===== src/rtl/uart_fifo_write_arbiter.sv =====
`default_nettype none
// ============================================================================
// Module   : uart_fifo_write_arbiter
// Brief    : Packet-level round-robin arbiter for the UART TX FIFO write port.
//            Keyboard bytes (requester 0) are buffered because that path has no
//            backpressure. Optional lock watchdog: define UART_ARB_TIMEOUT_EN.
// Revision : 1.0
// ============================================================================
module uart_fifo_write_arbiter #(
   parameter int NUM_REQ   = 2,
   parameter int DATA_W    = 8,
   parameter int KBD_DEPTH = 8,
   parameter int TIMEOUT   = 255
) (
   input  logic                        clk,
   input  logic                        rst,
   input  logic                        kbd_write,
   input  logic [DATA_W-1:0]           kbd_data,
   output logic                        kbd_overflow,
   input  logic [NUM_REQ-1:0]          req_valid,
   input  logic [NUM_REQ*DATA_W-1:0]   req_data,
   input  logic [NUM_REQ-1:0]          req_last,
   output logic [NUM_REQ-1:0]          req_ready,
   input  logic                        fifo_full,
   output logic                        fifo_write,
   output logic [DATA_W-1:0]           fifo_data,
   output logic [$clog2(NUM_REQ)-1:0]  grant_id,
   output logic                        busy,
   output logic                        timeout_err
);

   localparam int c_ID_W  = $clog2(NUM_REQ);
   localparam int c_PTR_W = $clog2(KBD_DEPTH);

   localparam logic [0:0] c_IDLE = 1'b0;
   localparam logic [0:0] c_LOCK = 1'b1;

   logic [0:0]        r_state;
   logic [0:0]        w_state_nxt;
   logic [c_ID_W-1:0] r_grant;
   logic [c_ID_W-1:0] r_rr;
   logic [c_ID_W-1:0] w_pick;
   logic [c_ID_W-1:0] w_cand;
   logic              w_found;

   logic [DATA_W-1:0] r_buf [KBD_DEPTH];
   logic [c_PTR_W:0]  r_wptr;
   logic [c_PTR_W:0]  r_rptr;
   logic              r_overflow;
   logic              w_empty;
   logic              w_full;
   logic              w_push;
   logic              w_pop;

   logic [DATA_W-1:0] w_req_byte [NUM_REQ];
   logic [NUM_REQ-1:0] w_pending;
   logic              w_own_valid;
   logic              w_own_last;
   logic [DATA_W-1:0] w_own_data;
   logic              w_xfer;
   logic              w_timeout;
   logic              w_unused;

   genvar gi;
   generate
      for (gi = 0; gi < NUM_REQ; gi++) begin : g_unpack
         assign w_req_byte[gi] = req_data[gi*DATA_W +: DATA_W];
      end
   endgenerate

   // Slot 0 of the requester bus belongs to the keyboard, which uses kbd_* instead.
   assign w_unused = ^{req_valid[0], req_last[0], w_req_byte[0], (TIMEOUT == 0)};

   // ---------------- keyboard buffer ----------------
   assign w_empty = (r_wptr == r_rptr);
   assign w_full  = (r_wptr[c_PTR_W] != r_rptr[c_PTR_W]) &&
                    (r_wptr[c_PTR_W-1:0] == r_rptr[c_PTR_W-1:0]);
   assign w_pop   = w_xfer && (r_grant == '0);
   assign w_push  = kbd_write && (!w_full || w_pop);

   always_ff @(posedge clk) begin
      if (w_push) begin
         r_buf[r_wptr[c_PTR_W-1:0]] <= kbd_data;
      end
   end

   always_ff @(posedge clk or posedge rst) begin
      if (rst) begin
         r_wptr     <= '0;
         r_rptr     <= '0;
         r_overflow <= 1'b0;
      end else begin
         if (w_push) r_wptr <= r_wptr + 1'b1;
         if (w_pop)  r_rptr <= r_rptr + 1'b1;
         if (kbd_write && !w_push) r_overflow <= 1'b1;
      end
   end

   // ---------------- arbitration ----------------
   assign w_pending = {req_valid[NUM_REQ-1:1], ~w_empty};

   // First pending index strictly after the rr pointer, circularly.
   always_comb begin
      w_found = 1'b0;
      w_pick  = '0;
      w_cand  = '0;
      for (int k = 1; k <= NUM_REQ; k++) begin
         w_cand = c_ID_W'((int'(r_rr) + k) % NUM_REQ);
         if (!w_found && w_pending[w_cand]) begin
            w_found = 1'b1;
            w_pick  = w_cand;
         end
      end
   end

   always_comb begin
      w_own_valid = ~w_empty;
      w_own_last  = 1'b1;
      w_own_data  = r_buf[r_rptr[c_PTR_W-1:0]];
      if (r_grant != '0) begin
         w_own_valid = req_valid[r_grant];
         w_own_last  = req_last[r_grant];
         w_own_data  = w_req_byte[r_grant];
      end
   end

   assign w_xfer = (r_state == c_LOCK) && w_own_valid && !fifo_full;

`ifdef UART_ARB_TIMEOUT_EN
   localparam int c_CNT_W = $clog2(TIMEOUT + 1);

   logic [c_CNT_W-1:0] r_cnt;

   // fifo_full stalls with a byte present are not owner idleness, so they hold.
   always_ff @(posedge clk or posedge rst) begin
      if (rst) begin
         r_cnt <= '0;
      end else if ((r_state == c_IDLE) || w_xfer) begin
         r_cnt <= '0;
      end else if (!w_own_valid) begin
         r_cnt <= r_cnt + 1'b1;
      end
   end

   assign w_timeout = (r_state == c_LOCK) && !w_own_valid &&
                      (r_cnt == c_CNT_W'(TIMEOUT - 1));
`else
   assign w_timeout = 1'b0;
`endif

   // ---------------- FSM: state register ----------------
   always_ff @(posedge clk or posedge rst) begin
      if (rst) begin
         r_state <= c_IDLE;
         r_grant <= '0;
         r_rr    <= c_ID_W'(NUM_REQ - 1);
      end else begin
         r_state <= w_state_nxt;
         if ((r_state == c_IDLE) && w_found) begin
            r_grant <= w_pick;
            r_rr    <= w_pick;
         end
      end
   end

   // ---------------- FSM: next state ----------------
   always_comb begin
      w_state_nxt = r_state;
      case (r_state)
         c_IDLE: if (w_found) w_state_nxt = c_LOCK;
         c_LOCK: if ((w_xfer && w_own_last) || w_timeout) w_state_nxt = c_IDLE;
         default: w_state_nxt = c_IDLE;
      endcase
   end

   // ---------------- FSM: outputs ----------------
   always_comb begin
      fifo_write  = w_xfer;
      fifo_data   = w_xfer ? w_own_data : '0;
      req_ready   = '0;
      if (w_xfer && (r_grant != '0)) req_ready[r_grant] = 1'b1;
      busy        = (r_state == c_LOCK);
      timeout_err = w_timeout;
   end

   assign grant_id     = r_grant;
   assign kbd_overflow = r_overflow;

endmodule
`default_nettype wire

===== config.mk =====
export PLATFORM = asap7
export DESIGN_NAME = uart_fifo_write_arbiter
export DESIGN_NICKNAME = d
export VERILOG_FILES = /design/src/rtl/uart_fifo_write_arbiter.sv
export SDC_FILE = /design/constraint.sdc
export NUM_CORES = 1
export LEC_CHECK = 0
export BUFFER_PORTS_ARGS = -buffer_cell BUFx4_ASAP7_75t_R
export CORE_MARGIN = 1
export CORE_UTILIZATION = 54
export CORNER = TC
export DETAILED_ROUTE_END_ITERATION = 8
export PLACE_DENSITY = 0.76
export SETUP_SLACK_MARGIN = 10.0
export SLEW_MARGIN = 40
export SYNTH_ARGS = -nofsm -noshare
export SYNTH_HDL_FRONTEND = slang
export SYNTH_SLANG_ARGS = --single-unit

===== constraint.sdc =====
# times in ps, capacitances in fF
create_clock -name clk -period 330 [get_ports clk]
set_input_delay 0 -clock clk [delete_from_list [all_inputs] [get_ports clk]]
set_output_delay 0 -clock clk [all_outputs]
set_load 1 [all_outputs]

* Word-level counts from Yosys, hierarchy flattened
Memory sizes are Yosys's and may differ from the RTL's. Index checks and enable logic that the tools add are counted.
Operators by class: reduce and logical (&&, ||, !) cells 16, add/sub/neg operators 4, multiplexer cells 25, eq/ne operators 3, bitwise gates (word level) 4, order comparisons 5
Operators with widths (count):
- 8-bit 2-to-1 mux | 5
- 1-bit 2-to-1 mux | 17
- 1-bit logical AND | 11
- 4-bit by 1-bit adder with 4-bit output, second input constant | 2
- 1-bit by 2-bit less-than comparator with 1-bit output, second input constant | 3
- 4-bit equality test | 1
- 1-bit zero test | 4
- 3-bit equality test | 1
- 1-bit NOT | 3
- 1-bit adder, second input constant | 2
- 2-bit greater-or-equal comparator, second input constant | 1
- 2-bit 2-to-1 mux | 1
- 1-bit NOT with 2-bit output | 1
- 1-bit one-hot mux with 2 select lines | 1
- 1-bit demux with 1-bit select | 1
- 1-bit greater-or-equal comparator, second input constant | 1
- 1-bit logical OR | 1
- 1-bit inequality test | 1
Storage, ports and cells: bits in registers 12, RAM bits 64, bits of input ports 32, word-level logic and storage cells 64, memories kept 1
Memory list:
- r_buf | words 8, bits a word 8, read ports 1, clocked after memory_dff 0, write ports 1, RTL line 46 | logic [DATA_W-1:0] r_buf [KBD_DEPTH];

* Longest topological paths before layout
Gate-level depths: netlist of the first run.
depth in word-level cells 10, gate-level depth with buffers 9, gate-level depth less buffers 5

* Worst setup path after synthesis of the first run
No wires, ideal clock.
path kind register to register, from reg r_rptr[1], to reg r_wptr[3], data required time 303.0 ps, cell stages (with the launch flop) 8, path buffers 3, setup slack 51.3 ps, setup time 27.0 ps, arrival time 251.6 ps, clock period less this slack 278.7 ps, cell sequence DFFASRHQNx1 > XNOR2x1 > AND4x1 > BUFx6f > AO21x1 > BUFx6f > BUFx12f > XOR2x1
Between the ends: longest elaborated chain between the ends 8
RTL lines:
- start: declaration | RTL line 48 | logic [c_PTR_W:0] r_rptr;
- start signal: assignment | RTL line 94 | if (w_pop) r_rptr <= r_rptr + 1'b1;
- 4-bit equality test | RTL line 75 | assign w_empty = (r_wptr == r_rptr);
- 1-bit NOT | RTL line 117 | w_own_valid = ~w_empty;
- 1-bit 2-to-1 mux | RTL line 120 | if (r_grant != '0) begin
- 1-bit logical AND (2 in series) | RTL line 127 | assign w_xfer = (r_state == c_LOCK) && w_own_valid && !fifo_full;
- 1-bit logical AND | RTL line 78 | assign w_pop = w_xfer && (r_grant == '0);
- 1-bit logical OR * | RTL line 79 | assign w_push = kbd_write && (!w_full || w_pop);
- 1-bit logical AND * | RTL line 79
- end signal: assignment | RTL line 93 | if (w_push) r_wptr <= r_wptr + 1'b1;
- end: declaration | RTL line 47 | logic [c_PTR_W:0] r_wptr;
Mark *: on every way between the ends. The rest lies on a longest branch, timed or not. A chain may end at the register's enable or synchronous reset.

* Worst setup path after layout of the first run
from reg r_rptr[0], to out fifo_data[0]
Between the ends: longest elaborated chain between the ends 6
RTL lines:
- branches (longest 5 deep; another with memory read 8 x 8 bit)
- 8-bit 2-to-1 mux * | RTL line 179 | fifo_data = w_xfer ? w_own_data : '0;
- end: declaration | RTL line 26 | output logic [DATA_W-1:0] fifo_data,
Every way passes the cells marked *.

==> results of run 1 <==
-- layer usage --
| layer | vias up | track usage (%) |
|---|---|---|
| M7 | - | 0 |
| M6 | 0 | 0 |
| M5 | 0 | 2.21 |
| M4 | 33 | 2.94 |
| M3 | 217 | 18.1 |
| M2 | 2129 | 21.6 |
| M1 | 1575 | - |
-- power breakdown --
group | switching [W] | internal [W]
clock | 0.0000919 | 0.0000731
combinational | 0.000368 | 0.000502
sequential | 0.000103 | 0.000502
total | 0.000563 | 0.00108
-- logic make-up (layout without fill, tap and decap cells) --
family,Yosys count,in the layout,share of synthesized area [%]
xor gates and xnor gates,12,12,3.51
buffers and inverters,77,163,10.6
DFF,76,76,41.0
other,2,14,0.155
AOI/OAI and AO/OA,121,121,22.9
and+or+nand+nor,138,139,21.7
-- critical path, cell delays in order, from the launching register on --
cell,delay (ps)
DFFASRHQNx1,74
INVx2,27
BUFx6f,29
NAND2x2,9
OA211x2,34
OR4x1,43
AO22x2,30
BUFx6f,17
-- cells in the mapped netlist (all sizes together) (2+ instances only) --
cell type	number	area [um2]
DFFASRHQN	12	4.55
XOR2	3	0.496
AND2	5	0.437
AND3	5	0.437
OR2	2	0.175
NAND2	101	8.84
AO21	11	0.962
AO22	8	1.05
XNOR2	9	1.49
AND4	3	0.306
OR4	12	1.22
OR3	4	0.350
DFFHQN	64	18.7
NOR2	6	0.525
OA21	66	6.74
BUF	33	4.08
OA211	32	3.73
INV	44	1.94
-- path summary, 6_finish.rpt --
check                                      start                     to  slack, ps  cells past startpoint
max                        r_rptr[0]$_DFFE_PP0P_           fifo_data[0]          1                      7
min                                          rst       r_rr$_DFFE_PP1P_          5                      6
max reg2reg                r_rptr[1]$_DFFE_PP0P_  r_buf[5][7]$_DFFE_PP_         22                      7
min reg2reg                r_buf[7][1]$_DFFE_PP_  r_buf[7][1]$_DFFE_PP_         64                      2
max in group asynchronous                    rst  r_rptr[0]$_DFFE_PP0P_        263                      7
min in group clk                     kbd_data[6]  r_buf[3][6]$_DFFE_PP_          6                      4
-- registers in the layout (all words and copies together), names as in the netlist --
name	flops
r_wptr	4
r_rr	1
r_rptr	4
grant_id	1
kbd_overflow	1
r_buf	64
busy	1
-- cells in the final DEF (no fill, tap or decap), types with 2 or more instances in the layout --
cell type	n
TIEHIx1	12
NOR2x1	3
OR2x2	2
AND4x2	2
NAND2x1	100
OA211x2	32
AND2x2	3
OA21x2	66
BUFx2	52
DFFASRHQNx1	12
BUFx4f	4
NOR2x2	4
BUFx3	22
XNOR2x1	3
INVx2	2
XOR2x2	2
TIELOx1	2
OR4x1	12
BUFx12f	2
XNOR2x2	6
AND3x1	5
AO21x1	11
BUFx4	27
BUFx6f	10
INVx1	42
AND2x4	2
AO22x2	4
OR3x1	4
AO22x1	4
DFFHQNx1	64
-- cell type report --
type	count	share of cell area, %
clock inverters	1	0.108
inverters	44	2.91
tie cells	14	0.911
clock buffers	15	2.17
flip-flops and latches	76	34.5
multi-input cells	272	41.4
repair buffers	103	14.7
well taps	74	3.21
-- metrics by stage --
step,worst slack (ps),hold WS [ps]
detailed placement,31.9,35.7
global placement,36.1,34.6
global route,-10.9,0.0929
finish,1.34,5.35
floorplan,51.3,4.20
CTS,-3.40,0.461
-- what timing repair did --
| item | in CTS | in global routing |
|---|---|---|
| pin swaps | 13 | 12 |
| setup endpoints to repair | 8 | 8 |
| gates cloned | 3 | 0 |
| resized for setup | 24 | 16 |
| setup buffers | 8 | 3 |
| hold buffers | 31 | 7 |
| hold endpoints to repair | 80 | 22 |
==> impl_metrics.tcl, run 1 <==
set metrics [dict create \
    vias 3954 \
    power.density_nw_per_um2 24400 \
    via_per_inst 6.60 \
    placed_cells 532 \
    fmax_mhz 3040 \
    critPathMaxFanout 8 \
    ys_ff_latch 76 \
    nNetsFinal 552 \
    maxSlewHeadroom_pct 62.8 \
    cts_max_level 3 \
    grt_usage_pct 9.19 \
    min_path_type "in2async" \
    core_um2 102 \
    dr.first_iter.drc_count 78 \
    power_w 0.00164 \
    die-width_um 12.2 \
    row_count 37 \
    seq_area_frac_synth_pct 41.0 \
    dpl_cell_area_um2 60.4 \
    place.gp.congestion 0.534 \
    dp_hpwl_um 668 \
    m2_length_um 421 \
    synthCells 426 \
    place.port_buffers 34 \
    critical_path_class "reg2out" \
    grt_pass1_wl_um 1750 \
    clock_skew_ps 8.88 \
    fin_util_pct 65.9 \
    cts_sinks 76 \
    tightest_slew_ps 119 \
    finalMaxSlewViolations 0 \
    multi_input_area_um2 27.8 \
    syn_area_um2 56.6 \
    power.leakage_nw 56.6 \
    start_util_pct 55.5 \
    cts_buffer_depth 2 \
    critPathLaunchType "register" \
    ys.flop_type "DFFHQNx1" \
    grt_pass1_vias 3582 \
    status "complete, no violations" \
    setup_viol 0 \
    worstSetupEndpointType "primary output" \
    drt_wl_total_um 1090 \
    topRoutingLayerUsed "M5" \
    yosys_warnings 1 \
    n_antenna_cell 0 \
    route.detailed.drc 0 \
    grt_max_degree 17 \
    setup_tns_ps 0 \
    rsz0062_at_grt "yes" \
    insertion_delay_ps 68 \
    cts_buffers 9 \
    period_minus_slack_ps 329 \
    m4WireLength_um 101 \
    drive_gt1_share_pct 46.7 \
    ff_latch_area_um2 23.2 \
    finalInstanceArea_um2 67.2 \
    syn_avg_cell_area_um2 0.133 \
    cts_tree "built" \
    max-vdd-ir-drop_mv 9.05 \
    syn_to_final_growth_pct 18.8 \
    required_ps 330 \
    path_clk_slew_ps 37 \
    wl_m3_um 544 \
    wl_per_cell_um 1.83 \
    die-area_um2 150 \
    nFillCells 492 \
    first_pass_iters 4 \
    finalHoldViolCount 0 \
    die_h_um 12.2 \
    io-pin-count 47 \
    arrival_ps 329 \
    ant_nets 0 \
    final_cell_count_no_fill 599 \
    ys_async_sr_fraction_pct 15.8 \
    yosysUniqueCellTypes 31 \
    grt_overflow_total 0 \
    period_share_pct 99.6 \
    cts_root_buf "BUFx2" \
    max_cap_violations 0 \
]
(Power assumes the default switching activity.)
==> inputs of run 2 (changes only) <==
--- a/config.mk
+++ b/config.mk
@@ -8,2 +8,3 @@
 export BUFFER_PORTS_ARGS = -buffer_cell BUFx4_ASAP7_75t_R
+export CORE_ASPECT_RATIO = 2
 export CORE_MARGIN = 1
==> constraint.sdc (replaced) <==
# times in ps, capacitances in fF
create_clock -name clk -period 330 [get_ports clk]
set_input_delay 66 -clock clk [delete_from_list [all_inputs] [get_ports clk]]
set_output_delay 66 -clock clk [all_outputs]
set_load 1 [all_outputs]
==> impl_metrics.tcl, run 2 (synthesis results as in run 1) <==
set metrics [dict create \
    rsz0062_at_grt "yes" \
    max_cap_violations 0 \
    critical_path_class "reg2out" \
    violations "negative setup slack" \
    core_um2 103 \
    place.gp.congestion 0.535 \
    nNetsFinal 516 \
    drive_gt1_share_pct 42.4 \
    required_ps 264 \
    finalHoldViolCount 0 \
    critPathLaunchType "register" \
    die_h_um 16.5 \
    combPwrFrac_pct 51.9 \
    final_cell_mix "100 x NAND2x1, 66 x OA21x2, 64 x DFFHQNx1" \
    n_antenna_cell 0 \
    maxSlewHeadroom_pct 66.0 \
    p_clk_share_pct 11.7 \
    cts_root_buf "BUFx4" \
    grt_max_degree 21 \
    syn_to_final_growth_pct 16.2 \
    layout_commonest_cell "NAND2x1" \
    worstSetupEndpointType "primary output" \
    cpMostUsedCell "BUFx6f" \
    min_path_type "in2async" \
    seqPwrFrac_pct 36.4 \
    dp_worst_setup_slack_ps 2.63 \
    grt_overflow_total 0 \
    dp_hpwl_um 752 \
    drt_wl_total_um 1070 \
    power_w 0.00166 \
    place.port_buffers 34 \
    via_per_inst 6.23 \
    multi_input_area_um2 27.6 \
    startpoint "r_rptr[0]$_DFFE_PP0P_" \
    r2r_start "r_rptr[0]$_DFFE_PP0P_" \
    row_count 53 \
    cts_tree "built" \
    period_minus_slack_ps 394 \
    arrival_ps 328 \
    slowest_delay_ps 72 \
    cts_max_level 3 \
    cts_buffers 9 \
    die-area_um2 152 \
    start_util_pct 55.0 \
    cts_buffer_depth 2 \
    route.detailed.drc 0 \
    period_share_pct 119 \
    ff_latch_area_um2 23.2 \
    insertion_delay_ps 62 \
    max-vdd-ir-drop_mv 5.67 \
    swShare_pct 33.7 \
    crit_buf_inv 3 \
    grt_pass1_vias 3513 \
    path_clk_slew_ps 22 \
    power.leakage_nw 55.0 \
    setup_viol 9 \
    cp_slowest_cell "DFFASRHQNx1" \
    crit_chain "INVx2 > BUFx6f > NAND2x2 > OA211x2 > OR4x1 > AO22x2 > BUFx6f" \
    first_pass_iters 4 \
    status "complete, but fails checks" \
    critPathMaxFanout 8 \
    internal-power_w 0.00110 \
    grt_usage_pct 9.09 \
    dr.first_iter.drc_count 49 \
    largest_reg_flops 64 \
    tightest_slew_ps 109 \
    clock_skew_ps 3.35 \
    finalMaxSlewViolations 0 \
    setup_ws_ps -63.5 \
    fmax_mhz 2540 \
    cp_top_family "buffers and inverters" \
    cts_sinks 76 \
    p_sw_w 0.000559 \
    die-width_um 9.24 \
    power.density_nw_per_um2 25200 \
    grt_pass1_wl_um 1720 \
    io-pin-count 47 \
    ant_nets 0 \
    wl_per_cell_um 1.79 \
    vias 3702 \
    nFillCells 543 \
]
==> run 2: routing by layer <==
layer  GRT usage [%]  up-vias  routed length, um  part of all wire (%)
M1                 -     1500                  -                     -
M7                 0        -                  0                     0
M2              17.6     2001                361                    34
M6                 0        0                  0                     0
M3              20.9      166                600                    56
M5              3.36        0                 37                   3.5
M4              1.86       35                 66                   6.2
==> run 2: metrics by stage <==
stage	TNS (ps)	hold slack (ps)	instances	instance area, um2	utilization (%)
after detailed placement	0	65.3	570	62.1	60.4
after CTS	-494	31.8	591	65.2	63.5
after global placement	0	63.7	570	62.1	60.4
after global routing	-576	30.7	594	65.7	64.0
final	-489	33.1	594	65.7	64.0
after floorplan	0	61.7	438	57.1	-
==> run 2: final cells by class <==
cell class              count  share of cell area [%]
multi-input cells         271                    41.9
flip-flops and latches     76                    35.3
repair buffers             68                    11.3
well taps                 106                    4.70
inverters                  44                    2.97
clock buffers              13                    2.64
tie cells                  14                   0.932
clock inverters             2                   0.222
==> run 2: final timing paths <==
path | depth (start not counted) | to | slack (ps)
max in group asynchronous | 2 | r_rr$_DFFE_PP1P_ | 243
setup reg to reg | 6 | r_buf[7][6]$_DFFE_PP_ | 24
hold / removal | 2 | r_rptr[3]$_DFFE_PP0P_ | 33
setup / recovery | 7 | fifo_data[6] | -64
hold reg to reg | 2 | r_buf[7][6]$_DFFE_PP_ | 66
min in group clk | 2 | r_buf[0][5]$_DFFE_PP_ | 38
==> run 2: timing repair <==
item	in CTS	in global routing
resized for setup	27	7
endpoints found under the setup margin	10	10
gates cloned	2	0
hold buffers	0	0
hold endpoints to repair	0	0
pin swaps	26	13
setup buffers	4	3
==> run 2: power by group through the flow <==
stage | sequential [W] | combinational, W | clock, W
after detailed placement | 0.000614 | 0.000787 | 0
after global placement | 0.000612 | 0.000779 | 0
after floorplan | 0.000608 | 0.000679 | 0
after global routing | 0.000611 | 0.000897 | 0.000203
after CTS | 0.000602 | 0.000842 | 0.000196
final | 0.000603 | 0.000859 | 0.000193
==> run 2: worst register-to-register path, stage delays in order (launching register included) <==
cell	delay, ps
DFFASRHQNx1	69
BUFx3	31
XNOR2x1	28
AND4x1	61
AO21x1	43
BUFx6f	32
OA21x2	32
